This design was run with a modified .lib file in place of the original IHP SG13G2 PDK's. Gate delays, capacitances and power were changed (see the excerpt below), so these are not the results of the original IHP SG13G2. The PDK's .lef, .gds and wire RC files are unchanged.

`config.mk`:
```
export PLATFORM = ihp-sg13g2
export DESIGN_NAME = rsa_decryptor_flat
export DESIGN_NICKNAME = d
export VERILOG_FILES = /design/src/rtl/rsa_pkg.sv /design/src/rtl/rsa_decryptor_if.sv /design/src/rtl/rsa_decryptor_mod_mult.sv /design/src/rtl/rsa_decryptor.sv /design/src/flat_wrapper.sv
export SDC_FILE = /design/constraint.sdc
export NUM_CORES = 1
export LEC_CHECK = 0
export ABC_AREA = 1
export BUFFER_PORTS_ARGS = -buffer_cell sg13g2_buf_2
export CORE_MARGIN = 20
export CORE_UTILIZATION = 40
export CTS_CLUSTER_DIAMETER = 30
export CTS_CLUSTER_SIZE = 6
export DETAILED_ROUTE_END_ITERATION = 8
export LIB_FILES = /design/modified/sg13g2_stdcell_typ_1p20V_25C.lib
export PLACE_DENSITY = 0.64
export SYNTH_ARGS = -nofsm -noshare
export SYNTH_HDL_FRONTEND = slang
export SYNTH_SLANG_ARGS = --single-unit
```
`constraint.sdc`:
```
create_clock -name clk -period 4.65 [get_ports clk]
set_input_delay 0.6975 -clock clk [delete_from_list [all_inputs] [get_ports clk]]
set_output_delay 0.6975 -clock clk [all_outputs]
set_load 0.02 [all_outputs]
```
`src/rtl/rsa_pkg.sv`:
```
// Shared types and constants for the RSA decryptor slice: FSM state
// encoding, default operand width and the iteration-counter width helper.
package rsa_pkg;

  typedef enum logic [2:0] {
    IDLE,
    CHECK,
    MUL,
    STEP,
    FINISH
  } rsa_state_e;

  localparam int RSA_WIDTH_DEFAULT = 16;

  // Bits needed to count iterations 0..width inclusive.
  function automatic int rsa_iter_width(input int width);
    return $clog2(width + 1);
  endfunction

endpackage

```
`src/rtl/rsa_decryptor_if.sv`:
```
// Request/response bundle between a requester and the RSA decryptor.
// The requester drives start and operands; the decryptor returns the
// plaintext together with busy/done/err status.
interface rsa_decryptor_if
  import rsa_pkg::*;
#(
  parameter int WIDTH = RSA_WIDTH_DEFAULT
);

  logic             start;
  logic [WIDTH-1:0] ciphertext;
  logic [WIDTH-1:0] private_exp;
  logic [WIDTH-1:0] modulus;
  logic [WIDTH-1:0] plaintext;
  logic             busy;
  logic             done;
  logic             err;

  modport master (
    output start, ciphertext, private_exp, modulus,
    input  plaintext, busy, done, err
  );

  modport slave (
    input  start, ciphertext, private_exp, modulus,
    output plaintext, busy, done, err
  );

endinterface

```
`src/rtl/rsa_decryptor_mod_mult.sv`:
```
// Iterative shift-add modular multiplier: product = a*b mod n, one bit of b
// per cycle, MSB first. The first bit is folded into the start cycle so the
// done pulse lands exactly WIDTH cycles after start with the product ready.
// Both operands must already be reduced below n.
module mod_mult #(
  parameter int WIDTH = 16
) (
  input  logic             clk,
  input  logic             rst_n,
  input  logic             start,
  input  logic [WIDTH-1:0] a,
  input  logic [WIDTH-1:0] b,
  input  logic [WIDTH-1:0] n,
  output logic [WIDTH-1:0] product,
  output logic             done
);

  localparam int CW = $clog2(WIDTH + 1);

  logic [WIDTH:0]   r_acc;
  logic [WIDTH-1:0] r_a;
  logic [WIDTH-1:0] r_b;
  logic [WIDTH-1:0] r_n;
  logic [CW-1:0]    r_cnt;
  logic             r_run;
  logic             r_done;

  logic [WIDTH:0]   w_accIn;
  logic [WIDTH-1:0] w_aIn;
  logic [WIDTH-1:0] w_nIn;
  logic             w_bitIn;
  logic [WIDTH:0]   w_accNext;

  // One double-and-add step; the extra top bit keeps 2*acc and acc+a
  // from overflowing even when n is as large as 2^WIDTH-1.
  function automatic logic [WIDTH:0] mulStep(input logic [WIDTH:0]   acc,
                                             input logic [WIDTH-1:0] av,
                                             input logic [WIDTH-1:0] nv,
                                             input logic             bi);
    logic [WIDTH:0] t;
    logic [WIDTH:0] nx;
    nx = {1'b0, nv};
    t  = {acc[WIDTH-1:0], 1'b0};
    if (t >= nx) t = t - nx;
    if (bi) t = t + {1'b0, av};
    if (t >= nx) t = t - nx;
    return t;
  endfunction

  // On start the step uses fresh operands from the ports with a zero
  // accumulator; afterwards it runs on the captured copies.
  always_comb begin
    w_accIn   = r_acc;
    w_aIn     = r_a;
    w_nIn     = r_n;
    w_bitIn   = r_b[WIDTH-1];
    if (start) begin
      w_accIn = '0;
      w_aIn   = a;
      w_nIn   = n;
      w_bitIn = b[WIDTH-1];
    end
    w_accNext = mulStep(w_accIn, w_aIn, w_nIn, w_bitIn);
  end

  // Accumulator, operand capture and bit counter; done is a one-cycle pulse.
  always_ff @(posedge clk or negedge rst_n) begin
    if (!rst_n) begin
      r_acc  <= '0;
      r_a    <= '0;
      r_b    <= '0;
      r_n    <= '0;
      r_cnt  <= '0;
      r_run  <= 1'b0;
      r_done <= 1'b0;
    end else begin
      r_done <= 1'b0;
      if (start) begin
        r_acc  <= w_accNext;
        r_a    <= a;
        r_b    <= b << 1;
        r_n    <= n;
        r_cnt  <= CW'(WIDTH - 1);
        r_run  <= (WIDTH > 1);
        r_done <= (WIDTH == 1);
      end else if (r_run) begin
        r_acc <= w_accNext;
        r_b   <= r_b << 1;
        r_cnt <= r_cnt - 1'b1;
        if (r_cnt == CW'(1)) begin
          r_run  <= 1'b0;
          r_done <= 1'b1;
        end
      end
    end
  end

  assign product = r_acc[WIDTH-1:0];
  assign done    = r_done;

endmodule

```
`src/rtl/rsa_decryptor.sv`:
```
// RSA decryptor: plaintext = C^d mod n using LSB-first square-and-multiply
// on two shift-add modular multipliers running in parallel (result*base and
// base*base). By default every request runs WIDTH iterations so latency does
// not depend on the exponent. Defining RSA_DEC_EARLY_EXIT_EN stops as soon
// as the remaining exponent bits are all zero (and skips work for d==0).
module rsa_decryptor
  import rsa_pkg::*;
#(
  parameter int WIDTH = RSA_WIDTH_DEFAULT
) (
  input  logic           clk,
  input  logic           rst_n,
  rsa_decryptor_if.slave bus
);

  localparam int ITW = rsa_iter_width(WIDTH);

  rsa_state_e       r_state;
  rsa_state_e       w_nextState;

  logic [WIDTH-1:0] r_cipher;
  logic [WIDTH-1:0] r_mod;
  logic [WIDTH-1:0] r_exp;
  logic [WIDTH-1:0] r_result;
  logic [WIDTH-1:0] r_base;
  logic [ITW-1:0]   r_iter;
  logic [WIDTH-1:0] r_plaintext;
  logic             r_err;

  logic [WIDTH-1:0] w_cipherNext;
  logic [WIDTH-1:0] w_modNext;
  logic [WIDTH-1:0] w_expNext;
  logic [WIDTH-1:0] w_resultNext;
  logic [WIDTH-1:0] w_baseNext;
  logic [ITW-1:0]   w_iterNext;
  logic [WIDTH-1:0] w_ptNext;
  logic             w_errNext;

  logic             w_mulStart;
  logic [WIDTH-1:0] w_prodA;
  logic [WIDTH-1:0] w_prodB;
  logic             w_doneA;
  logic             w_doneB;
  logic             w_lastIter;

  // Next-state and datapath updates; multipliers are fed the next
  // result/base so they can start on the same edge that enters MUL.
  always_comb begin
    w_nextState  = r_state;
    w_cipherNext = r_cipher;
    w_modNext    = r_mod;
    w_expNext    = r_exp;
    w_resultNext = r_result;
    w_baseNext   = r_base;
    w_iterNext   = r_iter;
    w_ptNext     = r_plaintext;
    w_errNext    = r_err;
    w_lastIter   = 1'b0;
    case (r_state)
      IDLE: begin
        if (bus.start) begin
          w_cipherNext = bus.ciphertext;
          w_expNext    = bus.private_exp;
          w_modNext    = bus.modulus;
          w_nextState  = CHECK;
        end
      end
      CHECK: begin
        if ((r_mod < WIDTH'(2)) || (r_cipher >= r_mod)) begin
          w_errNext   = 1'b1;
          w_ptNext    = '0;
          w_nextState = FINISH;
`ifdef RSA_DEC_EARLY_EXIT_EN
        end else if (r_exp == '0) begin
          w_errNext   = 1'b0;
          w_ptNext    = WIDTH'(1);
          w_nextState = FINISH;
`endif
        end else begin
          w_resultNext = WIDTH'(1);
          w_baseNext   = r_cipher;
          w_iterNext   = '0;
          w_nextState  = MUL;
        end
      end
      MUL: begin
        if (w_doneA && w_doneB) w_nextState = STEP;
      end
      STEP: begin
        if (r_exp[0]) w_resultNext = w_prodA;
        w_baseNext = w_prodB;
        w_expNext  = r_exp >> 1;
        w_iterNext = r_iter + 1'b1;
`ifdef RSA_DEC_EARLY_EXIT_EN
        w_lastIter = (w_iterNext == ITW'(WIDTH)) || (w_expNext == '0);
`else
        w_lastIter = (w_iterNext == ITW'(WIDTH));
`endif
        if (w_lastIter) begin
          w_ptNext    = w_resultNext;
          w_errNext   = 1'b0;
          w_nextState = FINISH;
        end else begin
          w_nextState = MUL;
        end
      end
      FINISH: begin
        w_nextState = IDLE;
      end
      default: begin
        w_nextState = IDLE;
      end
    endcase
    w_mulStart = (w_nextState == MUL) && (r_state != MUL);
  end

  // State and datapath registers; reset aborts any operation in flight.
  always_ff @(posedge clk or negedge rst_n) begin
    if (!rst_n) begin
      r_state     <= IDLE;
      r_cipher    <= '0;
      r_mod       <= '0;
      r_exp       <= '0;
      r_result    <= '0;
      r_base      <= '0;
      r_iter      <= '0;
      r_plaintext <= '0;
      r_err       <= 1'b0;
    end else begin
      r_state     <= w_nextState;
      r_cipher    <= w_cipherNext;
      r_mod       <= w_modNext;
      r_exp       <= w_expNext;
      r_result    <= w_resultNext;
      r_base      <= w_baseNext;
      r_iter      <= w_iterNext;
      r_plaintext <= w_ptNext;
      r_err       <= w_errNext;
    end
  end

  mod_mult #(.WIDTH(WIDTH)) u_multA (
    .clk     (clk),
    .rst_n   (rst_n),
    .start   (w_mulStart),
    .a       (w_resultNext),
    .b       (w_baseNext),
    .n       (r_mod),
    .product (w_prodA),
    .done    (w_doneA)
  );

  mod_mult #(.WIDTH(WIDTH)) u_multB (
    .clk     (clk),
    .rst_n   (rst_n),
    .start   (w_mulStart),
    .a       (w_baseNext),
    .b       (w_baseNext),
    .n       (r_mod),
    .product (w_prodB),
    .done    (w_doneB)
  );

  assign bus.plaintext = r_plaintext;
  assign bus.err       = r_err;
  assign bus.done      = (r_state == FINISH);
  assign bus.busy      = (r_state == CHECK) || (r_state == MUL) || (r_state == STEP);

endmodule

```
`src/flat_wrapper.sv`:
```
// flat-port wrapper written by rule: the top's interface ports become plain ports
module rsa_decryptor_flat import rsa_pkg::*;
#(
  parameter int WIDTH = RSA_WIDTH_DEFAULT
)
  (clk, rst_n, bus_start, bus_ciphertext, bus_private_exp, bus_modulus, bus_plaintext, bus_busy, bus_done, bus_err);
  rsa_decryptor_if #(.WIDTH(WIDTH)) bus_i ();
  input  logic clk;
  input  logic rst_n;
  input wire logic [$bits(bus_i.start)-1:0] bus_start;
  input wire logic [$bits(bus_i.ciphertext)-1:0] bus_ciphertext;
  input wire logic [$bits(bus_i.private_exp)-1:0] bus_private_exp;
  input wire logic [$bits(bus_i.modulus)-1:0] bus_modulus;
  output wire logic [$bits(bus_i.plaintext)-1:0] bus_plaintext;
  output wire logic [$bits(bus_i.busy)-1:0] bus_busy;
  output wire logic [$bits(bus_i.done)-1:0] bus_done;
  output wire logic [$bits(bus_i.err)-1:0] bus_err;
  assign bus_i.start = bus_start;
  assign bus_i.ciphertext = bus_ciphertext;
  assign bus_i.private_exp = bus_private_exp;
  assign bus_i.modulus = bus_modulus;
  assign bus_plaintext = bus_i.plaintext;
  assign bus_busy = bus_i.busy;
  assign bus_done = bus_i.done;
  assign bus_err = bus_i.err;
  rsa_decryptor #(.WIDTH(WIDTH)) u_core (.clk(clk), .rst_n(rst_n), .bus(bus_i));
endmodule
```
`ihp-sg13g2_excerpts/config.mk`:
```
# Excerpt of ihp-sg13g2/config.mk
# A value set with ?= is a default, which the design's own settings replace.
export DONT_USE_CELLS += \
sg13g2_lgcp_1 \
sg13g2_sighold \
sg13g2_slgcp_1 \
sg13g2_dfrbp_2
export MIN_ROUTING_LAYER    ?= Metal2
export MAX_ROUTING_LAYER    ?= Metal5
```
`ihp-sg13g2_excerpts/tech.lef`:
```
# Excerpt of ihp-sg13g2/lef/sg13g2_tech.lef
LAYER Metal1
  TYPE ROUTING ;
  DIRECTION HORIZONTAL ;
  PITCH 0.42 ;
  WIDTH 0.16 ;
END Metal1
LAYER Metal2
  TYPE ROUTING ;
  DIRECTION VERTICAL ;
  PITCH 0.48 ;
  WIDTH 0.20 ;
END Metal2
LAYER Metal3
  TYPE ROUTING ;
  DIRECTION HORIZONTAL ;
  PITCH 0.42 ;
  WIDTH 0.20 ;
END Metal3
LAYER Metal4
  TYPE ROUTING ;
  DIRECTION VERTICAL ;
  PITCH 0.48 ;
  WIDTH 0.20 ;
END Metal4
LAYER Metal5
  TYPE ROUTING ;
  DIRECTION HORIZONTAL ;
  PITCH 0.42 ;
  WIDTH 0.20 ;
END Metal5
# Excerpt of ihp-sg13g2/lef/sg13g2_stdcell.lef
SITE CoreSite
  CLASS CORE ;
  SIZE 0.48 BY 3.78 ;
END CoreSite
```
`ihp-sg13g2_excerpts/setRC.tcl`:
```
# Excerpt of ihp-sg13g2/setRC.tcl
# kohm/um and pF/um, for estimates until the routed wires are extracted.
set_layer_rc -layer Metal2 -resistance 2.53519E-03 -capacitance 1.69121E-04
set_layer_rc -layer Metal3 -resistance 1.54329E-03 -capacitance 1.82832E-04
set_layer_rc -layer Metal4 -resistance 6.31424E-04 -capacitance 1.66454E-04
set_layer_rc -layer Metal5 -resistance 6.84051E-04 -capacitance 8.57431E-05
set_wire_rc -signal -resistance 2.07259E-03 -capacitance 1.73072E-04
set_wire_rc -clock -resistance 2.48603E-03 -capacitance 1.44812E-04
```
`ihp-sg13g2_excerpts/modified/cells.lib`:
```
/* modified .lib (not the original values) */
/* Excerpt of the modified library that the flow read. It holds, for a selection of cell families,
   the type with the most total area after synthesis of the first run. Some cells of the worst setup
   path after synthesis of the first run are included. Some of that path's arcs have their delay
   table, with only the index points near the path's slews and loads. The other tables are samples,
   cut to their first index points. Other cells, attributes and tables are omitted. */
/* /design/modified/sg13g2_stdcell_typ_1p20V_25C.lib (modified) */
library (sg13g2_stdcell_typ_1p20V_25C) {
  delay_model : table_lookup;
  capacitive_load_unit (1,pf);
  leakage_power_unit : "1pW";
  time_unit : "1ns";
  voltage_unit : "1V";
  nom_voltage : 1.2;
  power_lut_template (POWER_7x7ds1) {
    variable_1 : input_transition_time;
    variable_2 : total_output_net_capacitance;
  }
  lu_table_template (TIMING_DELAY_7x7ds1) {
    variable_1 : input_net_transition;
    variable_2 : total_output_net_capacitance;
  }
  power_lut_template (passive_POWER_7x1ds1) {
    variable_1 : input_transition_time;
  }
  cell (sg13g2_a21oi_1) {
    area : 9.072;
    cell_leakage_power : 215.217;
    pin (Y) {
      direction : "output";
      function : "!((A1*A2)+B1)";
      timing () {
        related_pin : "A1";
        timing_sense : negative_unate;
        timing_type : combinational;
        cell_rise (TIMING_DELAY_7x7ds1) {
          index_1 ("0.0186, 0.0966, 0.174");
          index_2 ("0.001, 0.0234");
          values ( \
            "0.032368, 0.123305", \
            "0.050127, 0.145702", \
            "0.0598483, 0.164532" \
          );
        }
      }
    }
    pin (A1) {
      direction : "input";
      capacitance : 0.00262211;
      rise_capacitance : 0.00259775;
      fall_capacitance : 0.00264647;
    }
    pin (A2) {
      direction : "input";
      capacitance : 0.00265306;
      rise_capacitance : 0.00269336;
      fall_capacitance : 0.00261275;
    }
    pin (B1) {
      direction : "input";
      capacitance : 0.00250411;
      rise_capacitance : 0.00256546;
      fall_capacitance : 0.00244278;
    }
  }
  cell (sg13g2_and2_1) {
    area : 9.072;
    cell_leakage_power : 174.765;
    pin (X) {
      direction : "output";
      function : "(A*B)";
      timing () {
        related_pin : "A";
        timing_sense : positive_unate;
        timing_type : combinational;
        cell_rise (TIMING_DELAY_7x7ds1) {
          index_1 ("0.0186, 0.0966");
          index_2 ("0.001, 0.0234");
          values ( \
            "0.0722643, 0.147239", \
            "0.107351, 0.183387" \
          );
        }
      }
    }
    pin (A) {
      direction : "input";
      capacitance : 0.00188149;
      rise_capacitance : 0.00188283;
      fall_capacitance : 0.00188015;
    }
    pin (B) {
      direction : "input";
      capacitance : 0.00187673;
      rise_capacitance : 0.00191623;
      fall_capacitance : 0.00183723;
    }
  }
  cell (sg13g2_buf_8) {
    area : 23.5872;
    cell_leakage_power : 1406.16;
    pin (X) {
      direction : "output";
      function : "A";
      timing () {
        related_pin : "A";
        timing_sense : positive_unate;
        timing_type : combinational;
        cell_fall (TIMING_DELAY_7x7ds1) {
          index_1 ("0.0186, 0.0966");
          index_2 ("0.001, 0.1872");
          values ( \
            "0.0800618, 0.163302", \
            "0.127251, 0.212028" \
          );
        }
      }
    }
    pin (A) {
      direction : "input";
      capacitance : 0.00882275;
      rise_capacitance : 0.00897012;
      fall_capacitance : 0.0086754;
    }
  }
  cell (sg13g2_dfrbpq_1) {
    area : 48.9888;
    cell_leakage_power : 1138.45;
    pin (Q) {
      direction : "output";
      function : "IQ";
      timing () {
        related_pin : "CLK";
        timing_sense : non_unate;
        timing_type : rising_edge;
        cell_rise (TIMING_DELAY_7x7ds1) {
          index_1 ("0.0186, 0.0966");
          index_2 ("0.001, 0.0234, 0.039");
          values ( \
            "0.204769, 0.290238, 0.346982", \
            "0.253987, 0.34021, 0.397106" \
          );
        }
      }
    }
    pin (CLK) {
      direction : "input";
      capacitance : 0.00238192;
      rise_capacitance : 0.00255364;
      fall_capacitance : 0.00218159;
      internal_power () {
        rise_power (passive_POWER_7x1ds1) {
          index_1 ("0.0186, 0.0966, 0.174");
          values ( \
            "0.0113782, 0.0109803, 0.0110075" \
          );
        }
      }
    }
    pin (D) {
      direction : "input";
      capacitance : 0.00122087;
      rise_capacitance : 0.0012122;
      fall_capacitance : 0.00122956;
    }
    pin (RESET_B) {
      direction : "input";
      capacitance : 0.00437453;
      rise_capacitance : 0.00438307;
      fall_capacitance : 0.00436741;
    }
    ff (IQ,IQN) {
      clear : "RESET_B'";
      clocked_on : "CLK";
      next_state : "D";
    }
  }
  cell (sg13g2_inv_1) {
    area : 5.4432;
    cell_leakage_power : 86.3144;
    pin (Y) {
      direction : "output";
      function : "!(A)";
      internal_power () {
        related_pin : "A";
        rise_power (POWER_7x7ds1) {
          index_1 ("0.0186, 0.0966, 0.174");
          index_2 ("0.001, 0.0234");
          values ( \
            "0.00256605, 0.00329978", \
            "0.00256528, 0.00289134", \
            "0.00287537, 0.0027972" \
          );
        }
      }
    }
    pin (A) {
      direction : "input";
      capacitance : 0.00298215;
      rise_capacitance : 0.00303597;
      fall_capacitance : 0.00292834;
    }
  }
  cell (sg13g2_inv_8) {
    area : 18.144;
    pin (Y) {
      direction : "output";
      function : "!(A)";
      timing () {
        related_pin : "A";
        timing_sense : negative_unate;
        timing_type : combinational;
        cell_fall (TIMING_DELAY_7x7ds1) {
          index_1 ("0.0186, 0.0966, 0.174");
          index_2 ("0.001, 0.1872");
          values ( \
            "0.0176902, 0.080269", \
            "0.0345041, 0.130853", \
            "0.0429789, 0.168534" \
          );
        }
      }
    }
    pin (A) {
      direction : "input";
      capacitance : 0.0233487;
      rise_capacitance : 0.0237662;
      fall_capacitance : 0.0229313;
    }
  }
  cell (sg13g2_mux2_1) {
    area : 18.144;
    cell_leakage_power : 556.726;
    pin (X) {
      direction : "output";
      function : "(!S*A0)+(S*A1)";
      timing () {
        related_pin : "A0";
        timing_sense : positive_unate;
        timing_type : combinational;
        cell_rise (TIMING_DELAY_7x7ds1) {
          index_1 ("0.0186, 0.0966");
          index_2 ("0.001, 0.0234");
          values ( \
            "0.0964255, 0.182619", \
            "0.13977, 0.226369" \
          );
        }
      }
    }
    pin (A0) {
      direction : "input";
      capacitance : 0.00222444;
      rise_capacitance : 0.00225841;
      fall_capacitance : 0.00219046;
    }
    pin (A1) {
      direction : "input";
      capacitance : 0.00230769;
      rise_capacitance : 0.00234152;
      fall_capacitance : 0.00227386;
    }
    pin (S) {
      direction : "input";
      capacitance : 0.00404025;
      rise_capacitance : 0.00407727;
      fall_capacitance : 0.00400322;
    }
  }
  cell (sg13g2_nand2_1) {
    area : 7.2576;
    cell_leakage_power : 151.929;
    pin (Y) {
      direction : "output";
      function : "!(A*B)";
      internal_power () {
        related_pin : "B";
        rise_power (POWER_7x7ds1) {
          index_1 ("0.0186, 0.0966, 0.174");
          index_2 ("0.001, 0.0234, 0.039");
          values ( \
            "0.00274295, 0.00295042, 0.00291571", \
            "0.00252844, 0.002759, 0.00276631", \
            "0.00269203, 0.00267228, 0.00272446" \
          );
        }
      }
    }
    pin (A) {
      direction : "input";
      capacitance : 0.00297251;
      rise_capacitance : 0.00301547;
      fall_capacitance : 0.00292955;
    }
    pin (B) {
      direction : "input";
      capacitance : 0.00306746;
      rise_capacitance : 0.00318891;
      fall_capacitance : 0.00294601;
    }
  }
  cell (sg13g2_nand2_2) {
    area : 10.8864;
    pin (Y) {
      direction : "output";
      function : "!(A*B)";
      timing () {
        related_pin : "A";
        timing_sense : negative_unate;
        timing_type : combinational;
        cell_fall (TIMING_DELAY_7x7ds1) {
          index_1 ("0.0186, 0.0966, 0.174");
          index_2 ("0.001, 0.0468");
          values ( \
            "0.0194313, 0.0899409", \
            "0.0340649, 0.118919", \
            "0.0423216, 0.14409" \
          );
        }
      }
    }
    pin (A) {
      direction : "input";
      capacitance : 0.00575937;
      rise_capacitance : 0.00585475;
      fall_capacitance : 0.005664;
    }
    pin (B) {
      direction : "input";
      capacitance : 0.00588452;
      rise_capacitance : 0.00613088;
      fall_capacitance : 0.00563817;
    }
  }
  cell (sg13g2_nor2_1) {
    area : 7.2576;
    cell_leakage_power : 146.775;
    pin (Y) {
      direction : "output";
      function : "!(A+B)";
      timing () {
        related_pin : "A";
        timing_sense : negative_unate;
        timing_type : combinational;
        cell_rise (TIMING_DELAY_7x7ds1) {
          index_1 ("0.0186, 0.0966, 0.174");
          index_2 ("0.001, 0.0234");
          values ( \
            "0.0562102, 0.231709", \
            "0.0879182, 0.273414", \
            "0.105147, 0.309803" \
          );
        }
      }
    }
    pin (A) {
      direction : "input";
      capacitance : 0.00285824;
      rise_capacitance : 0.00283145;
      fall_capacitance : 0.00288503;
    }
    pin (B) {
      direction : "input";
      capacitance : 0.00274392;
      rise_capacitance : 0.0028132;
      fall_capacitance : 0.00267462;
    }
  }
  cell (sg13g2_o21ai_1) {
    area : 9.072;
    cell_leakage_power : 150.702;
    pin (Y) {
      direction : "output";
      function : "!((A1+A2)*B1)";
      timing () {
        related_pin : "A1";
        timing_sense : negative_unate;
        timing_type : combinational;
        cell_rise (TIMING_DELAY_7x7ds1) {
          index_1 ("0.0186, 0.0966");
          index_2 ("0.001, 0.0234, 0.039");
          values ( \
            "0.0528048, 0.176665, 0.261477", \
            "0.0753252, 0.202265, 0.287301" \
          );
        }
      }
    }
    pin (A1) {
      direction : "input";
      capacitance : 0.00236009;
      rise_capacitance : 0.00242493;
      fall_capacitance : 0.00229524;
    }
    pin (A2) {
      direction : "input";
      capacitance : 0.00233842;
      rise_capacitance : 0.00246928;
      fall_capacitance : 0.00220756;
    }
    pin (B1) {
      direction : "input";
      capacitance : 0.00224674;
      rise_capacitance : 0.00230973;
      fall_capacitance : 0.00218375;
    }
  }
  cell (sg13g2_or2_1) {
    area : 9.072;
    cell_leakage_power : 267.705;
    pin (X) {
      direction : "output";
      function : "(A+B)";
      timing () {
        related_pin : "A";
        timing_sense : positive_unate;
        timing_type : combinational;
        cell_rise (TIMING_DELAY_7x7ds1) {
          index_1 ("0.0186, 0.0966");
          index_2 ("0.001, 0.0234, 0.039");
          values ( \
            "0.05073, 0.110107, 0.149197", \
            "0.0841774, 0.144025, 0.183163" \
          );
        }
      }
    }
    pin (A) {
      direction : "input";
      capacitance : 0.00227125;
      rise_capacitance : 0.00226256;
      fall_capacitance : 0.00227993;
    }
    pin (B) {
      direction : "input";
      capacitance : 0.00211335;
      rise_capacitance : 0.00216104;
      fall_capacitance : 0.00206565;
    }
  }
  cell (sg13g2_xnor2_1) {
    area : 14.5152;
    cell_leakage_power : 296.046;
    pin (Y) {
      direction : "output";
      function : "!(A^B)";
      timing () {
        related_pin : "A";
        timing_sense : non_unate;
        timing_type : combinational;
        cell_rise (TIMING_DELAY_7x7ds1) {
          index_1 ("0.0186, 0.0966");
          index_2 ("0.001, 0.0234");
          values ( \
            "0.0652753, 0.223698", \
            "0.0983254, 0.2623" \
          );
        }
      }
    }
    pin (A) {
      direction : "input";
      capacitance : 0.00505961;
      rise_capacitance : 0.00508948;
      fall_capacitance : 0.00502974;
    }
    pin (B) {
      direction : "input";
      capacitance : 0.00457948;
      rise_capacitance : 0.00459865;
      fall_capacitance : 0.00456031;
    }
  }
}
```
(results with the modified .lib)
After elaboration in Yosys (flattened, before gate mapping) --
Cells that the tools add are included.
Storage, ports and cells: register bits after elaboration 247, input port bits 51, output and inout bits 19, logic and storage cells 123
Operators by class: add/subtract/negate cells 9, magnitude comparators 6, eq/ne operators 13, multiplexer cells 58, reductions and logical operators 14
Operators by type and width (number):
- 16-bit 2-to-1 mux | 22
- 16-bit case mux with 2 select lines | 4
- 17-bit by 16-bit >= comparator with 1-bit output | 4
- 17-bit 2-to-1 mux | 4
- 17-bit by 16-bit adder with 17-bit output | 2
- 17-bit by 16-bit subtractor with 17-bit output | 2
- 16-bit subtractor | 2
- 5-bit 2-to-1 mux | 5
- 16-bit >= comparator | 1
- 16-bit by 2-bit less-than comparator with 1-bit output, second input constant | 1
- 1-bit 2-to-1 mux | 16
- 3-bit 2-to-1 mux | 4
- 3-bit case mux with 4 select lines | 1
- 5-bit by 1-bit == test with 1-bit output, second input constant | 2
- 5-bit case mux with 2 select lines | 1
- 5-bit by 1-bit subtractor with 5-bit output, second input constant | 2
- 3-bit by 2-bit == test with 1-bit output, second input constant | 3
- 2-bit nonzero test | 4
- 2-bit AND reduction | 3
- 5-bit by 1-bit adder with 5-bit output, second input constant | 1
- 5-bit == test, second input constant | 1
- 2-bit by 1-bit != test with 1-bit output, second input constant | 2
- 2-bit != test, second input constant | 2
- 3-bit by 1-bit == test with 1-bit output, second input constant | 1
- other kinds (7) | 10

Depth between registers and ports, before layout --
Gate-level depths: netlist of the first run.
depth in word-level cells 15, gate-level depth with buffers 70, mapped depth without buffers 63

Modules after synthesis --
A second synthesis of the first run with hierarchy kept.
Second synthesis, totals: cells, all modules 2349, area, all modules 30489.1 µm²
By module, submodules not included:
- mod_mult | times used 2, cells each 875, area an instance 10551.9 µm², sequential area each 3429.2 µm²
- rsa_decryptor | times used 1, cells each 599, area an instance 9385.3 µm², sequential area each 5143.8 µm²

Least setup slack after synthesis of the first run --
OpenSTA, ideal clock, no wires.
kind flip-flop to flip-flop, start register u_core.r_mod[2], end register u_core.u_multA.r_acc[11], library setup time 0.152 ns, data arrival time 3.673 ns, required time 4.498 ns, path slack 0.825 ns, stages on the path, launching flop included 60, path buffers 14, clock period less this slack 3.825 ns, cells stage by stage dfrbpq_1 inv_8 o21ai_1 inv_2 nand2_2 nand2_2 nand2_2 nand2_2 nand2_2 nand2_2 nand2_2 nand2_2 nand2_2 nand3_1 buf_8 nand2_2 buf_16 nand2_2 (+24 left out) nand3_1 nand2_2 nand3b_1 nand2_2 nand3_1 buf_4 nand3_1 nand3_1 nand2_2 nand2_2 nand2_2 nand3_1 buf_8 nand2_2 buf_16 nand2_2 nand3_1 nand2_2
On the way: longest elaborated chain between the ends 15, elaborated cells on any way between the ends 26, classes of those cells add/sub (3); order compare (4); eq/ne (1); mux (15); reduce/logical (3)
RTL lines:
- start: declaration | line rsa_decryptor.sv:22 | logic [WIDTH-1:0] r_mod;
- start signal: assignment | line rsa_decryptor.sv:132 | r_mod <= w_modNext;
- 16-bit by 2-bit less-than comparator with 1-bit output or 16-bit >= comparator (tied branches) | line rsa_decryptor.sv:69 | if ((r_mod < WIDTH'(2)) || (r_cipher >= r_mod)) begin
- 1-bit logical OR * | line rsa_decryptor.sv:69
- 3-bit 2-to-1 mux * | line rsa_decryptor.sv:69
- 3-bit case mux with 4 select lines * | line rsa_decryptor.sv:59 | case (r_state)
- via u_core.w_nextState[1] | line rsa_decryptor.sv:19 | rsa_state_e w_nextState;
- 3-bit by 2-bit == test with 1-bit output * | line rsa_decryptor.sv:114 | w_mulStart = (w_nextState == MUL) && (r_state != MUL);
- 1-bit logical AND * | line rsa_decryptor.sv:114
- 16-bit 2-to-1 mux *
- via u_core.u_multA.w_nIn[15] | line rsa_decryptor_mod_mult.sv:30 | logic [WIDTH-1:0] w_nIn;
- 17-bit by 16-bit subtractor with 17-bit output or 17-bit by 16-bit >= comparator with 1-bit output (tied branches) | line rsa_decryptor_mod_mult.sv:44 | if (t >= nx) t = t - nx;
- 17-bit 2-to-1 mux | line rsa_decryptor_mod_mult.sv:44
- 17-bit by 16-bit adder with 17-bit output | line rsa_decryptor_mod_mult.sv:45 | if (bi) t = t + {1'b0, av};
- 17-bit 2-to-1 mux | line rsa_decryptor_mod_mult.sv:45
- 17-bit by 16-bit >= comparator with 1-bit output or 16-bit subtractor (tied branches) | line rsa_decryptor_mod_mult.sv:46 | if (t >= nx) t = t - nx;
- 16-bit 2-to-1 mux * | line rsa_decryptor_mod_mult.sv:46
- 16-bit 2-to-1 mux | line rsa_decryptor_mod_mult.sv:86 | end else if (r_run) begin
- 16-bit 2-to-1 mux * | line rsa_decryptor_mod_mult.sv:78 | if (start) begin
- end signal: assignment | line rsa_decryptor_mod_mult.sv:79 | r_acc <= w_accNext;
- end signal: assignment | line rsa_decryptor_mod_mult.sv:87 | r_acc <= w_accNext;
- end: declaration | line rsa_decryptor_mod_mult.sv:20 | logic [WIDTH:0] r_acc;
Mark *: on every way through the listed nets, which the timed path passes. The rest lies on a longest branch. The select of a mux whose other input is x is not followed. A chain may end at the register's enable or synchronous reset.

Worst setup path in the final report of the first run --
start register u_core.r_mod[1], end register u_core.u_multA.r_acc[3]
On the way: longest elaborated chain between the ends 15, elaborated cells on any way between the ends 26, classes of those cells add/sub (3); order compare (4); eq/ne (1); mux (15); reduce/logical (3)
RTL lines (line):
- 16-bit by 2-bit less-than comparator with 1-bit output or 16-bit >= comparator (tied branches) | rsa_decryptor.sv:69
- 1-bit logical OR | rsa_decryptor.sv:69
- 3-bit 2-to-1 mux | rsa_decryptor.sv:69
- 3-bit case mux with 4 select lines | rsa_decryptor.sv:59
- 3-bit by 2-bit == test with 1-bit output | rsa_decryptor.sv:114
- 1-bit logical AND | rsa_decryptor.sv:114
- 16-bit 2-to-1 mux (on tied branches)
- 17-bit by 16-bit subtractor with 17-bit output or 17-bit by 16-bit >= comparator with 1-bit output (tied branches) | rsa_decryptor_mod_mult.sv:44
- 17-bit 2-to-1 mux | rsa_decryptor_mod_mult.sv:44
- 17-bit by 16-bit adder with 17-bit output | rsa_decryptor_mod_mult.sv:45
- 17-bit 2-to-1 mux | rsa_decryptor_mod_mult.sv:45
- 16-bit subtractor or 17-bit by 16-bit >= comparator with 1-bit output (tied branches) | rsa_decryptor_mod_mult.sv:46
- 16-bit 2-to-1 mux | rsa_decryptor_mod_mult.sv:46
- 16-bit 2-to-1 mux | rsa_decryptor_mod_mult.sv:86
- 16-bit 2-to-1 mux | rsa_decryptor_mod_mult.sv:78
Parallel ways exist; a longest one is shown, timed or not. The select of a mux whose other input is x is not followed.

The excerpt's cells in the synthesized netlist of the first run --
Cells by type:
- dfrbpq_1 | number 245, total area 12002.3 µm²
- nand2_1 | number 588, total area 4267.5 µm²
- inv_1 | number 310, total area 1687.4 µm²
- nand2_2 | number 139, total area 1513.2 µm²
- o21ai_1 | number 144, total area 1306.4 µm²
- a21oi_1 | number 116, total area 1052.4 µm²
- buf_8 | number 31, total area 731.2 µm²
- mux2_1 | number 34, total area 616.9 µm²
- xnor2_1 | number 25, total area 362.9 µm²
- and2_1 | number 27, total area 244.9 µm²
- nor2_1 | number 24, total area 174.2 µm²
- inv_8 | number 2, total area 36.3 µm²
- or2_1 | number 4, total area 36.3 µm²
- types not in the excerpt (24) | number 643, total area 7099.4 µm²
- total | number 2332, total area 31131.2 µm²

Cell delays on the worst setup path before layout of the first run --
OpenSTA, ideal clock, no wires.
Start of the path: kind flip-flop to flip-flop, clock arrival at the launching flip-flop 0.0000 ns
Arcs:
- dfrbpq_1 | pins CLK to Q, edges rise to rise, slew at the input 0.0000 ns, fanout 2, load 0.0270 pF, cell delay 0.2913 ns, output arrival 0.2913 ns
- inv_8 | pins A to Y, edges rise to fall, slew at the input 0.1538 ns, fanout 4, load 0.0104 pF, cell delay 0.0468 ns, output arrival 0.3381 ns
- o21ai_1 | pins A1 to Y, edges fall to rise, slew at the input 0.0337 ns, fanout 1, load 0.0060 pF, cell delay 0.0850 ns, output arrival 0.4231 ns
- inv_2 | pins A to Y, edges rise to fall, slew at the input 0.0786 ns, fanout 1, load 0.0056 pF, cell delay 0.0422 ns, output arrival 0.4653 ns
- nand2_2 | pins B to Y, edges fall to rise, slew at the input 0.0281 ns, fanout 1, load 0.0058 pF, cell delay 0.0243 ns, output arrival 0.4896 ns
- nand2_2 | pins A to Y, edges rise to fall, slew at the input 0.0189 ns, fanout 1, load 0.0057 pF, cell delay 0.0267 ns, output arrival 0.5163 ns
- nand2_2 | pins A to Y, edges fall to rise, slew at the input 0.0209 ns, fanout 1, load 0.0058 pF, cell delay 0.0197 ns, output arrival 0.5360 ns
- nand2_2 | pins A to Y, edges rise to fall, slew at the input 0.0198 ns, fanout 1, load 0.0057 pF, cell delay 0.0268 ns, output arrival 0.5628 ns
- nand2_2 | pins A to Y, edges fall to rise, slew at the input 0.0212 ns, fanout 1, load 0.0058 pF, cell delay 0.0197 ns, output arrival 0.5826 ns
- nand2_2 | pins A to Y, edges rise to fall, slew at the input 0.0198 ns, fanout 1, load 0.0057 pF, cell delay 0.0268 ns, output arrival 0.6094 ns
- nand2_2 | pins A to Y, edges fall to rise, slew at the input 0.0218 ns, fanout 1, load 0.0058 pF, cell delay 0.0198 ns, output arrival 0.6292 ns
- nand2_2 | pins A to Y, edges rise to fall, slew at the input 0.0177 ns, fanout 1, load 0.0057 pF, cell delay 0.0264 ns, output arrival 0.6557 ns
- (+36 left out)
- nand3_1 | pins A to Y, edges fall to rise, slew at the input 0.0317 ns, fanout 1, load 0.0032 pF, cell delay 0.0253 ns, output arrival 3.0675 ns
- nand3_1 | pins B to Y, edges rise to fall, slew at the input 0.0246 ns, fanout 3, load 0.0112 pF, cell delay 0.0822 ns, output arrival 3.1497 ns
- nand2_2 | pins A to Y, edges fall to rise, slew at the input 0.0828 ns, fanout 2, load 0.0090 pF, cell delay 0.0356 ns, output arrival 3.1853 ns
- nand2_2 | pins A to Y, edges rise to fall, slew at the input 0.0285 ns, fanout 1, load 0.0057 pF, cell delay 0.0286 ns, output arrival 3.2140 ns
- nand2_2 | pins A to Y, edges fall to rise, slew at the input 0.0220 ns, fanout 2, load 0.0062 pF, cell delay 0.0202 ns, output arrival 3.2342 ns
- nand3_1 | pins C to Y, edges rise to fall, slew at the input 0.0228 ns, fanout 1, load 0.0087 pF, cell delay 0.0735 ns, output arrival 3.3077 ns
- buf_8 | pins A to X, edges fall to fall, slew at the input 0.0667 ns, fanout 9, load 0.0349 pF, cell delay 0.1245 ns, output arrival 3.4322 ns
- nand2_2 | pins A to Y, edges fall to rise, slew at the input 0.0382 ns, fanout 6, load 0.0336 pF, cell delay 0.0535 ns, output arrival 3.4857 ns
- buf_16 | pins A to X, edges rise to rise, slew at the input 0.0580 ns, fanout 10, load 0.0586 pF, cell delay 0.1098 ns, output arrival 3.5955 ns
- nand2_2 | pins A to Y, edges rise to fall, slew at the input 0.0382 ns, fanout 1, load 0.0029 pF, cell delay 0.0262 ns, output arrival 3.6218 ns
- nand3_1 | pins A to Y, edges fall to rise, slew at the input 0.0217 ns, fanout 1, load 0.0058 pF, cell delay 0.0284 ns, output arrival 3.6501 ns
- nand2_2 | pins A to Y, edges rise to fall, slew at the input 0.0373 ns, fanout 1, load 0.0012 pF, cell delay 0.0233 ns, output arrival 3.6734 ns
At the end point: data arrival time 3.6734 ns, required time 4.4984 ns, path slack 0.8249 ns

(results with the modified .lib)
==> impl_metrics.toml, run 1 <==
[worst_setup_path]
cpMaxStageDelayCell = "dfrbpq_1"
cp.arrival_ns = 4.57
cp_data_required_time_ns = 4.91
cpPeakStageDelay_ns = 0.30
cp_max_fo = 8
criticalPathCategory = "reg2reg"
cp-start-kind = "flop"
cp_common_cell = "nand2_2"
end_kind = "flop"

[route]
vias = 15400
first_pass_iters = 5
ant_nets = 0
finalWirelength_um = 65500
wl_per_cell_um = 25.8
routed_via_density = 6.05
drcViolationCount = 0
drtIter0Drc = 831

[floorplan]
core_area_sq_um = 76800
die_x_um = 319
die_h_um = 319
io_pins = 70
start_util = 0.405
rows = 73
n_tap_cell = 0
die-area_sq_um = 102000

[yosys]
synth_ff_type = "dfrbpq_1"
synth_cells = 2332
syn_area_sq_um = 31100
syn-mean-instance-area_sq_um = 13.4
yosysTopAreaCellShare = 0.386
yosysUniqueCellTypes = 37
synth_seq_cells = 245
syn-num-nets = 2383
synth_area_leaders = "dfrbpq_1 39%, nand2_1 14%, nand3_1 6.8%, inv_1 5.4%, nand2_2 4.9%"
yosysWarnings = 1
synth_area_leader_cell = "dfrbpq_1"
ys_seq_area_frac = 0.386

[timing]
setup_tns_ns = 0
slew_violations = 0
setup_violations = 0
rsz0062_at_grt = "no"
fin_crit_ns = 4.31
holdWs_ns = 0.345
drv_fanout = 1
timing.slew.headroom = 0.786
hold_viol = 0
period_share = 0.928
fmax_ghz = 0.232
skew_ns = 0.0127
worstMarginPinSlew_ns = 0.536

[placed_design]
hpwl_um = 52300
globalplace.congestion = 0.534
numPortBuffers = 69

[pwr]
p_sw_uw = 969
p_int_mw = 5.84
p_sw_frac = 0.142
p_leak_nw = 6070
power.share.combinational = 0.007
clock_power_share = 0.576
peakVddDrop_uv = 4920
seqPwrFrac = 0.417
powerDensity_nw_per_um2 = 195

[grt]
grt_pass1_vias = 15400
grt.total_usage = 0.0828
grt_pass1_wl_um = 102000
antenna_found_initial = 0
grt_overflow_total = 0
grt_max_degree = 17

[clock_tree]
clockBufferDepth = 3
cts_root_buf = "buf_16"
htree_levels = 4
cts_tree = "done"
cts.sinks = 245
clk_latency_ns = 0.41
numCtsBuffers = 79
clk_pin_slew_worst_paths_ns = 0.03

[layout]
area_delta_synth_final_pct = 12.4
drive_above_1_share = 0.191
nNetsFinal = 2552
antenna_cells = 0
mostFrequentLayoutCells = "588 x nand2_1, 310 x inv_1, 239 x dfrbpq_1"
final_common_cell = "nand2_1"

[status]
violations = "max-fanout violations"
status = "finished, violations left"

[worst_hold_path]
hold_class = "reg2reg"

[run]
maxCapViolCount = 0
[power groups by stage]
stage,Sequential [mW],Combinational [mW],Clock (mW)
floorplan,2.87,0.000652,0
global placement,2.87,0.0481,0
detailed placement,2.87,0.0486,0
CTS,2.84,0.0490,3.93
global route,2.84,0.0535,4.03
finish,2.84,0.0485,3.92
[logic make-up (layout without fill, tap and decap cells)]
group,Yosys count,count (layout),synth area share
XOR/XNOR,47,47,0.0219
AND/OR/NAND/NOR,1113,1113,0.302
multiplexers,36,36,0.0211
flip-flops,245,245,0.386
AO/OA/AOI/OAI,381,381,0.124
buffers and inverters,510,719,0.145
[layout make-up]
type,count,area [sq um]
Timing Repair Buffer,234,1950
Sequential cell,245,12000
Clock buffer,111,4180
Multi-Input combinational cell,1577,14600
Fill cell,4645,41800
Inverter,364,2150
Clock inverter,10,72.6
[flip-flops by register name, summed over array words and instances, names as in the netlist, 3 cells and up]
register              cells
u_core.bus.plaintext     16
u_core.r_base            16
u_core.r_cipher          16
u_core.r_exp             16
u_core.r_mod             16
u_core.r_result          16
u_core.u_multA.r_a       16
u_core.u_multA.r_acc     16
u_core.u_multA.r_n       16
u_core.u_multB.r_a       16
u_core.u_multB.r_acc     16
u_core.u_multB.r_n       16
u_core.u_multA.r_b       15
u_core.u_multB.r_b       15
u_core.r_iter             5
u_core.u_multA.r_cnt      5
u_core.u_multB.r_cnt      5
u_core.r_state            3
[final timing paths]
check	from	endpoint	slack, ns	cells past startpoint
min reg2reg	u_core.u_multB.r_b[14]	u_core.u_multB.r_b[14]	0.35	2
max	u_core.r_mod[1]	u_core.u_multA.r_acc[3]	0.34	56
max in group asynchronous	rst_n	u_core.u_multB.r_a[1]	2.79	5
min in group asynchronous	rst_n	u_core.bus.plaintext[12]	0.80	2
max reg2reg	u_core.r_mod[1]	u_core.u_multA.r_acc[3]	0.34	56
min	u_core.u_multB.r_b[14]	u_core.u_multB.r_b[14]	0.35	2
[Yosys cell counts (7+ instances only)]
cell type / count
nand2_1: 588
inv_1: 310
dfrbpq_1: 245
nand3_1: 233
o21ai_1: 144
nand2_2: 139
a21oi_1: 116
a22oi_1: 56
buf_1: 54
nand2b_1: 52
inv_2: 44
a21oi_2: 41
mux2_1: 34
buf_8: 31
and2_1: 27
buf_2: 26
xnor2_1: 25
a21o_1: 24
nor2_1: 24
xor2_1: 22
buf_4: 18
buf_16: 16
nand2b_2: 9
nand4_1: 9
nor2_2: 8
inv_4: 7
nand3b_1: 7
[routing by layer]
| metal | routed length, um | part of all wire | GRT usage | up-vias |
|---|---|---|---|---|
| Metal5 | 17 | 0.00026 | 0 | - |
| Metal4 | 2230 | 0.034 | 0.00213 | 5 |
| Metal1 | - | - | - | 7935 |
| Metal3 | 30200 | 0.46 | 0.138 | 400 |
| Metal2 | 33100 | 0.50 | 0.197 | 7038 |
[worst max-delay path: cells and delay by family (launching register included)]
family          cells  cell delay, ns
simple gates       38            1.87
buf+inv             9            1.11
compound gates      8            0.67
flops               1            0.30
xor+xnor            1            0.18
[stage by stage]
step	worst slack (ns)	cells	power [mW]	instance area [sq um]	util
after floorplan	0.825	2332	2.87	31100	-
after global routing	0.00358	2541	6.92	35000	0.456
after global placement	0.299	2405	2.91	30500	0.397
after detailed placement	0.186	2405	2.91	30500	0.397
final	0.336	2541	6.82	35000	0.456
after CTS	0.124	2526	6.82	34800	0.453
[what timing repair did]
action	CTS	global route
hold buffers	0	0
resized for setup	0	30
setup buffers	0	15
hold endpoints to repair	0	0
setup endpoints to repair	0	24
No activity file was read; power rests on OpenSTA's default activity.
==> run 2: changes to the inputs <==
--- a/config.mk
+++ b/config.mk
@@ -7,7 +7,7 @@
 export LEC_CHECK = 0
 export ABC_AREA = 1
 export BUFFER_PORTS_ARGS = -buffer_cell sg13g2_buf_2
-export CORE_MARGIN = 20
+export CORE_MARGIN = 18
 export CORE_UTILIZATION = 40
 export CTS_CLUSTER_DIAMETER = 30
 export CTS_CLUSTER_SIZE = 6
@@ -16,4 +16,5 @@
 export PLACE_DENSITY = 0.64
 export SYNTH_ARGS = -nofsm -noshare
 export SYNTH_HDL_FRONTEND = slang
+export SYNTH_HIERARCHICAL = 1
 export SYNTH_SLANG_ARGS = --single-unit
(results with the modified .lib)
==> impl_metrics.toml, run 2 <==
[placed_design]
place_area_sq_um = 30700
numPortBuffers = 69
hpwl_um = 52100
placedCellCount = 2470
globalplace.congestion = 0.490
pre_cts_ws_ns = 0.0660

[layout]
mostFrequentLayoutCells = "676 x nand2_1, 311 x inv_1, 243 x dfrbpq_1"
drive_above_1_share = 0.165
finish.utilization = 0.478
stdcell_area_sq_um = 35900
final_common_cell = "nand2_1"
fin_cells = 2620
fill_cells = 4425
antenna_cells = 0
area_delta_synth_final_pct = 17.6
nNetsFinal = 2612

[yosys]
ys_seq_area_frac = 0.394
synth_seq_cells = 245
yosysUniqueCellTypes = 32
syn_area_sq_um = 30500
yosysTopAreaCellShare = 0.394
syn-mean-instance-area_sq_um = 13.0
synth_ff_type = "dfrbpq_1"
syn-num-nets = 2400
yosysWarnings = 6
synthMostInstantiatedCell = "nand2_1"
synth_area_leader_cell = "dfrbpq_1"
synth_cells = 2349
synth_area_leaders = "dfrbpq_1 39%, nand2_1 16%, nand3_1 6.3%, inv_1 5.6%, o21ai_1 5.2%"
synth_commonest_cells = "677 x nand2_1, 313 x inv_1, 245 x dfrbpq_1"

[timing]
skew_ns = 0.0151
setup_violations = 0
fmax_ghz = 0.235
hold_viol = 0
slew_violations = 0
holdWs_ns = 0.331
fin_crit_ns = 4.25
worst_slack_ns = 0.396
period_share = 0.915
setup_tns_ns = 0
timing.slew.headroom = 0.628
worstMarginPinSlew_ns = 0.933
rsz0062_at_grt = "no"
drv_fanout = 1

[worst_setup_path]
cp.arrival_ns = 4.63
criticalPathCategory = "reg2reg"
cp-start-kind = "flop"
cpMaxStageDelayCell = "dfrbpq_1"
cp_max_fo = 8
cpPeakStageDelay_ns = 0.34
end_kind = "flop"
cp_common_cell = "nand2_2"
cp_data_required_time_ns = 5.03

[floorplan]
die_x_um = 312
core_area_sq_um = 75000
rows = 72
die-area_sq_um = 97400
io_pins = 70
start_util = 0.407
die_h_um = 312
n_tap_cell = 0

[clock_tree]
cts_hold_buffers = 0
cts_tree = "done"
cts_root_buf = "buf_8"
htree_levels = 4
clockBufferDepth = 3
numCtsBuffers = 86
clk_latency_ns = 0.54
clk_pin_slew_worst_paths_ns = 0.03
cts.sinks = 245

[route]
finalWirelength_um = 66500
ant_nets = 0
routed_via_density = 6.09
wl_per_cell_um = 25.4
drtIter0Drc = 1090
drcViolationCount = 0
vias = 16000
first_pass_iters = 7

[status]
status = "finished, violations left"
violations = "max-fanout violations"

[grt]
grt.total_usage = 0.0883
grt_max_degree = 17
grt_pass1_vias = 15700
antenna_found_initial = 0
grt_pass1_wl_um = 103000
grt_overflow_total = 0

[pwr]
peakVddDrop_uv = 16700
powerDensity_nw_per_um2 = 208
p_leak_nw = 5740
power_mw = 7.47

[run]
maxCapViolCount = 0

[worst_hold_path]
hold_class = "in2reg"
==> run 2: cell types whose count changed in the layout (fill, tap and decap cells not counted), moves of 11 or more <==
cell / before / now
nand2_2: 139 / 95
nand4_1: 9 / 26
nand3_1: 233 / 212
nand2b_1: 52 / 80
nand2_1: 588 / 676
buf_16: 81 / 96
nor2_2: 8 / 19
a21o_1: 24 / 6
o21ai_1: 144 / 174
a21oi_1: 115 / 95
nand3b_1: 7 / 27
==> run 2: final cells by class <==
class | count | area [sq um] | area share
Multi-Input combinational cell | 1647 | 15000 | 0.417
Clock inverter | 20 | 145 | 0.00405
Inverter | 343 | 1950 | 0.0545
Timing Repair Buffer | 238 | 1930 | 0.0537
Clock buffer | 127 | 4880 | 0.136
Sequential cell | 245 | 12000 | 0.335
==> run 2: what timing repair did <==
| action | in CTS | in global routing |
|---|---|---|
| endpoints found under the hold margin | 0 | 0 |
| gates resized for setup | 1 | 24 |
| setup buffers | 0 | 3 |
| endpoints found under the setup margin | 8 | 32 |
| cloned | 0 | 0 |
| pin swaps | 0 | 2 |
==> run 2: final timing paths <==
check / startpoint / to / slack, ns / cells after the start
max in group asynchronous: rst_n / u_core/u_multB/r_a[13] / 2.87 / 5
hold / removal: bus_ciphertext[5] / u_core/r_cipher[5] / 0.33 / 3
hold reg to reg: u_core/bus.plaintext[5] / u_core/bus.plaintext[5] / 0.33 / 2
setup / recovery: u_core/r_mod[2] / u_core/u_multA/r_acc[9] / 0.40 / 51
setup reg to reg: u_core/r_mod[2] / u_core/u_multA/r_acc[9] / 0.40 / 51
min in group asynchronous: rst_n / u_core/r_cipher[2] / 0.42 / 1
==> run 2: cells by family (layout without fill, tap and decap cells) <==
group           Yosys count  after routing  synth area share
simple gates           1199           1199             0.328
buf+inv                 457            728             0.117
compound gates          364            364             0.119
flops                   245            245             0.394
xor+xnor                 59             59            0.0281
mux                      25             25            0.0149
==> run 2: worst max-delay path: cells and delay by family (launching register included) <==
family                 cells  cell delay [ns]
and+or+nand+nor           35             1.97
buffers and inverters     11             1.25
DFF                        1             0.34
AOI/OAI and AO/OA          5             0.55
==> run 2: routing by layer <==
metal   vias to the layer above  track usage  routed length [um]
Metal2                     7307        0.213               33700
Metal4                        2      0.00205                2790
Metal5                        -            0                  24
Metal3                      491        0.145               30000
Metal1                     8162            -                   -
==> run 2: report_power, final <==
group          internal [mW]  switching, mW
Clock                   3.50           1.07
Sequential              2.84              0
Combinational         0.0163         0.0313
==> run 3: changes to the inputs <==
==> constraint.sdc (replaced) <==
create_clock -name clk -period 4.3 [get_ports clk]
set_input_delay 0.645 -clock clk [delete_from_list [all_inputs] [get_ports clk]]
set_output_delay 0.645 -clock clk [all_outputs]
set_load 0.02 [all_outputs]
(results with the modified .lib)
==> impl_metrics.toml, run 3 (synthesis results as in run 2) <==
[placed_design]
hpwl_um = 52000
placedCellCount = 2478
globalplace.congestion = 0.493
numPortBuffers = 69

[pwr]
peakVddDrop_uv = 13200
p_int_mw = 7.00
power.share.combinational = 0.006
clock_power_share = 0.618
powerDensity_nw_per_um2 = 224
seqPwrFrac = 0.375
p_leak_nw = 5660
p_sw_mw = 1.19
p_sw_frac = 0.146

[run]
maxCapViolCount = 0

[clock_tree]
clockBufferDepth = 3
clk_latency_ns = 0.55
cts.sinks = 245
cts_tree = "done"
numCtsBuffers = 88
cts_root_buf = "buf_8"
clk_pin_slew_worst_paths_ns = 0.03
htree_levels = 4

[grt]
grt_pass1_vias = 15700
grt_pass1_wl_um = 104000
grt.total_usage = 0.0881
grt_max_degree = 17
grt_overflow_total = 0
antenna_found_initial = 0

[layout]
mostFrequentLayoutCells = "674 x nand2_1, 307 x inv_1, 228 x dfrbpq_1"
nNetsFinal = 2664
final_common_cell = "nand2_1"
area_delta_synth_final_pct = 20.1
fin_cells = 2673
drive_above_1_share = 0.175
antenna_cells = 0
finish.utilization = 0.489
fill_cells = 4386

[timing]
fin_crit_ns = 4.00
holdWs_ns = 0.265
worstMarginPinSlew_ns = 0.382
drv_fanout = 1
timing.slew.headroom = 0.848
period_share = 0.931
setup_violations = 0
skew_ns = 0.0209
slew_violations = 0
fmax_ghz = 0.250
setup_tns_ns = 0
hold_viol = 0

[worst_setup_path]
end_kind = "flop"
critPathTopFamily = "simple AND/OR/NAND/NOR gates"
startpoint = "u_core/r_cipher[14]"
crit_end = "u_core/u_multA/r_acc[3]"
cpMaxStageDelayCell = "dfrbpq_1"
cp_data_required_time_ns = 4.69
criticalPathCategory = "reg2reg"
cp_max_fo = 8
worstRegToRegCells = 49
cp.arrival_ns = 4.39
cp-start-kind = "flop"
r2r-end = "u_core/u_multA/r_acc[3]"
rrSetupSlack_ns = 0.30
cp_common_cell = "nand2_1"
critPathBufInv = 9
r2r-start = "u_core/r_cipher[14]"
cpPeakStageDelay_ns = 0.32
cp.depth = 49

[route]
ant_nets = 0
first_pass_iters = 5
routed_via_density = 6.05
wl_per_cell_um = 25.1
drcViolationCount = 0
vias = 16200
drtIter0Drc = 991
finalWirelength_um = 67100

[status]
violations = "max-fanout violations"
status = "finished, violations left"

[floorplan]
core_area_sq_um = 75000
rows = 72
die_h_um = 312
die-area_sq_um = 97400
start_util = 0.407
io_pins = 70
die_x_um = 312
n_tap_cell = 0

[worst_hold_path]
min_path_cells = 3
hold_class = "in2reg"
==> run 3: cell count changes in the layout (fill, tap and decap cells not counted), moves of 2 or more <==
cell	before	now
inv_2	48	43
buf_4	1	8
buf_8	19	37
inv_1	311	307
buf_1	147	184
nand2_1	676	674
dfrbpq_2	2	17
nand2_2	95	97
dfrbpq_1	243	228
==> run 3: final cells by class <==
class                           instances  area [sq um]  area share
Clock buffer                          138          5070       0.138
Clock inverter                         12          87.1     0.00238
Inverter                              343          1970      0.0536
Multi-Input combinational cell       1647         15000       0.408
Sequential cell                       245         12000       0.328
Timing Repair Buffer                  288          2530      0.0689
==> run 3: routing by layer <==
metal | routed length (um) | share of wire | global-route usage
Metal5 | 18 | 0.00027 | 0
Metal2 | 34200 | 0.51 | 0.217
Metal3 | 29700 | 0.44 | 0.142
Metal4 | 3250 | 0.048 | 0.00122
==> run 3: power by group through the flow <==
stage,logic [mW],clock network (mW),registers (mW)
after floorplan,0.000617,0,3.10
after global placement,0.0520,0,3.10
after detailed placement,0.0532,0,3.10
after CTS,0.0535,5.08,3.07
after global routing,0.0577,5.21,3.07
final,0.0526,5.07,3.07
==> run 3: how the worst min path moves through the flow <==
| stage | start | to | slack, ns |
|---|---|---|---|
| global placement | u_core/bus.err | u_core/bus.err | 0.32 |
| detailed placement | u_core/bus.plaintext[15] | u_core/bus.plaintext[15] | 0.32 |
| CTS | bus_modulus[5] | u_core/r_mod[5] | 0.23 |
| finish | bus_modulus[5] | u_core/r_mod[5] | 0.27 |
| floorplan | u_core/u_multA/done | u_core/r_state[0] | 0.30 |
| global route | bus_modulus[5] | u_core/r_mod[5] | 0.18 |
==> run 3: what timing repair did <==
action	CTS	global route
gates resized for setup	0	76
setup buffers	0	45
hold buffers	0	0
endpoints found under the setup margin	0	32
==> run 3: stage by stage <==
| stage | instance area, sq um | setup slack (ns) | power (mW) |
|---|---|---|---|
| 5_1_grt | 36600 | -0.0294 | 8.34 |
| 6_report | 36600 | 0.296 | 8.20 |
| 3_5_place_dp | 30800 | 0.0450 | 3.15 |
| 3_3_place_gp | 30800 | 0.113 | 3.15 |
| 4_1_cts | 36000 | 0.00461 | 8.21 |
| 2_1_floorplan | 30500 | 0.672 | 3.10 |
==> run 3: worst min-delay path: stages <==
cell and delay [ns]:
buf_2 0.07, nand2_1 0.02, o21ai_1 0.03
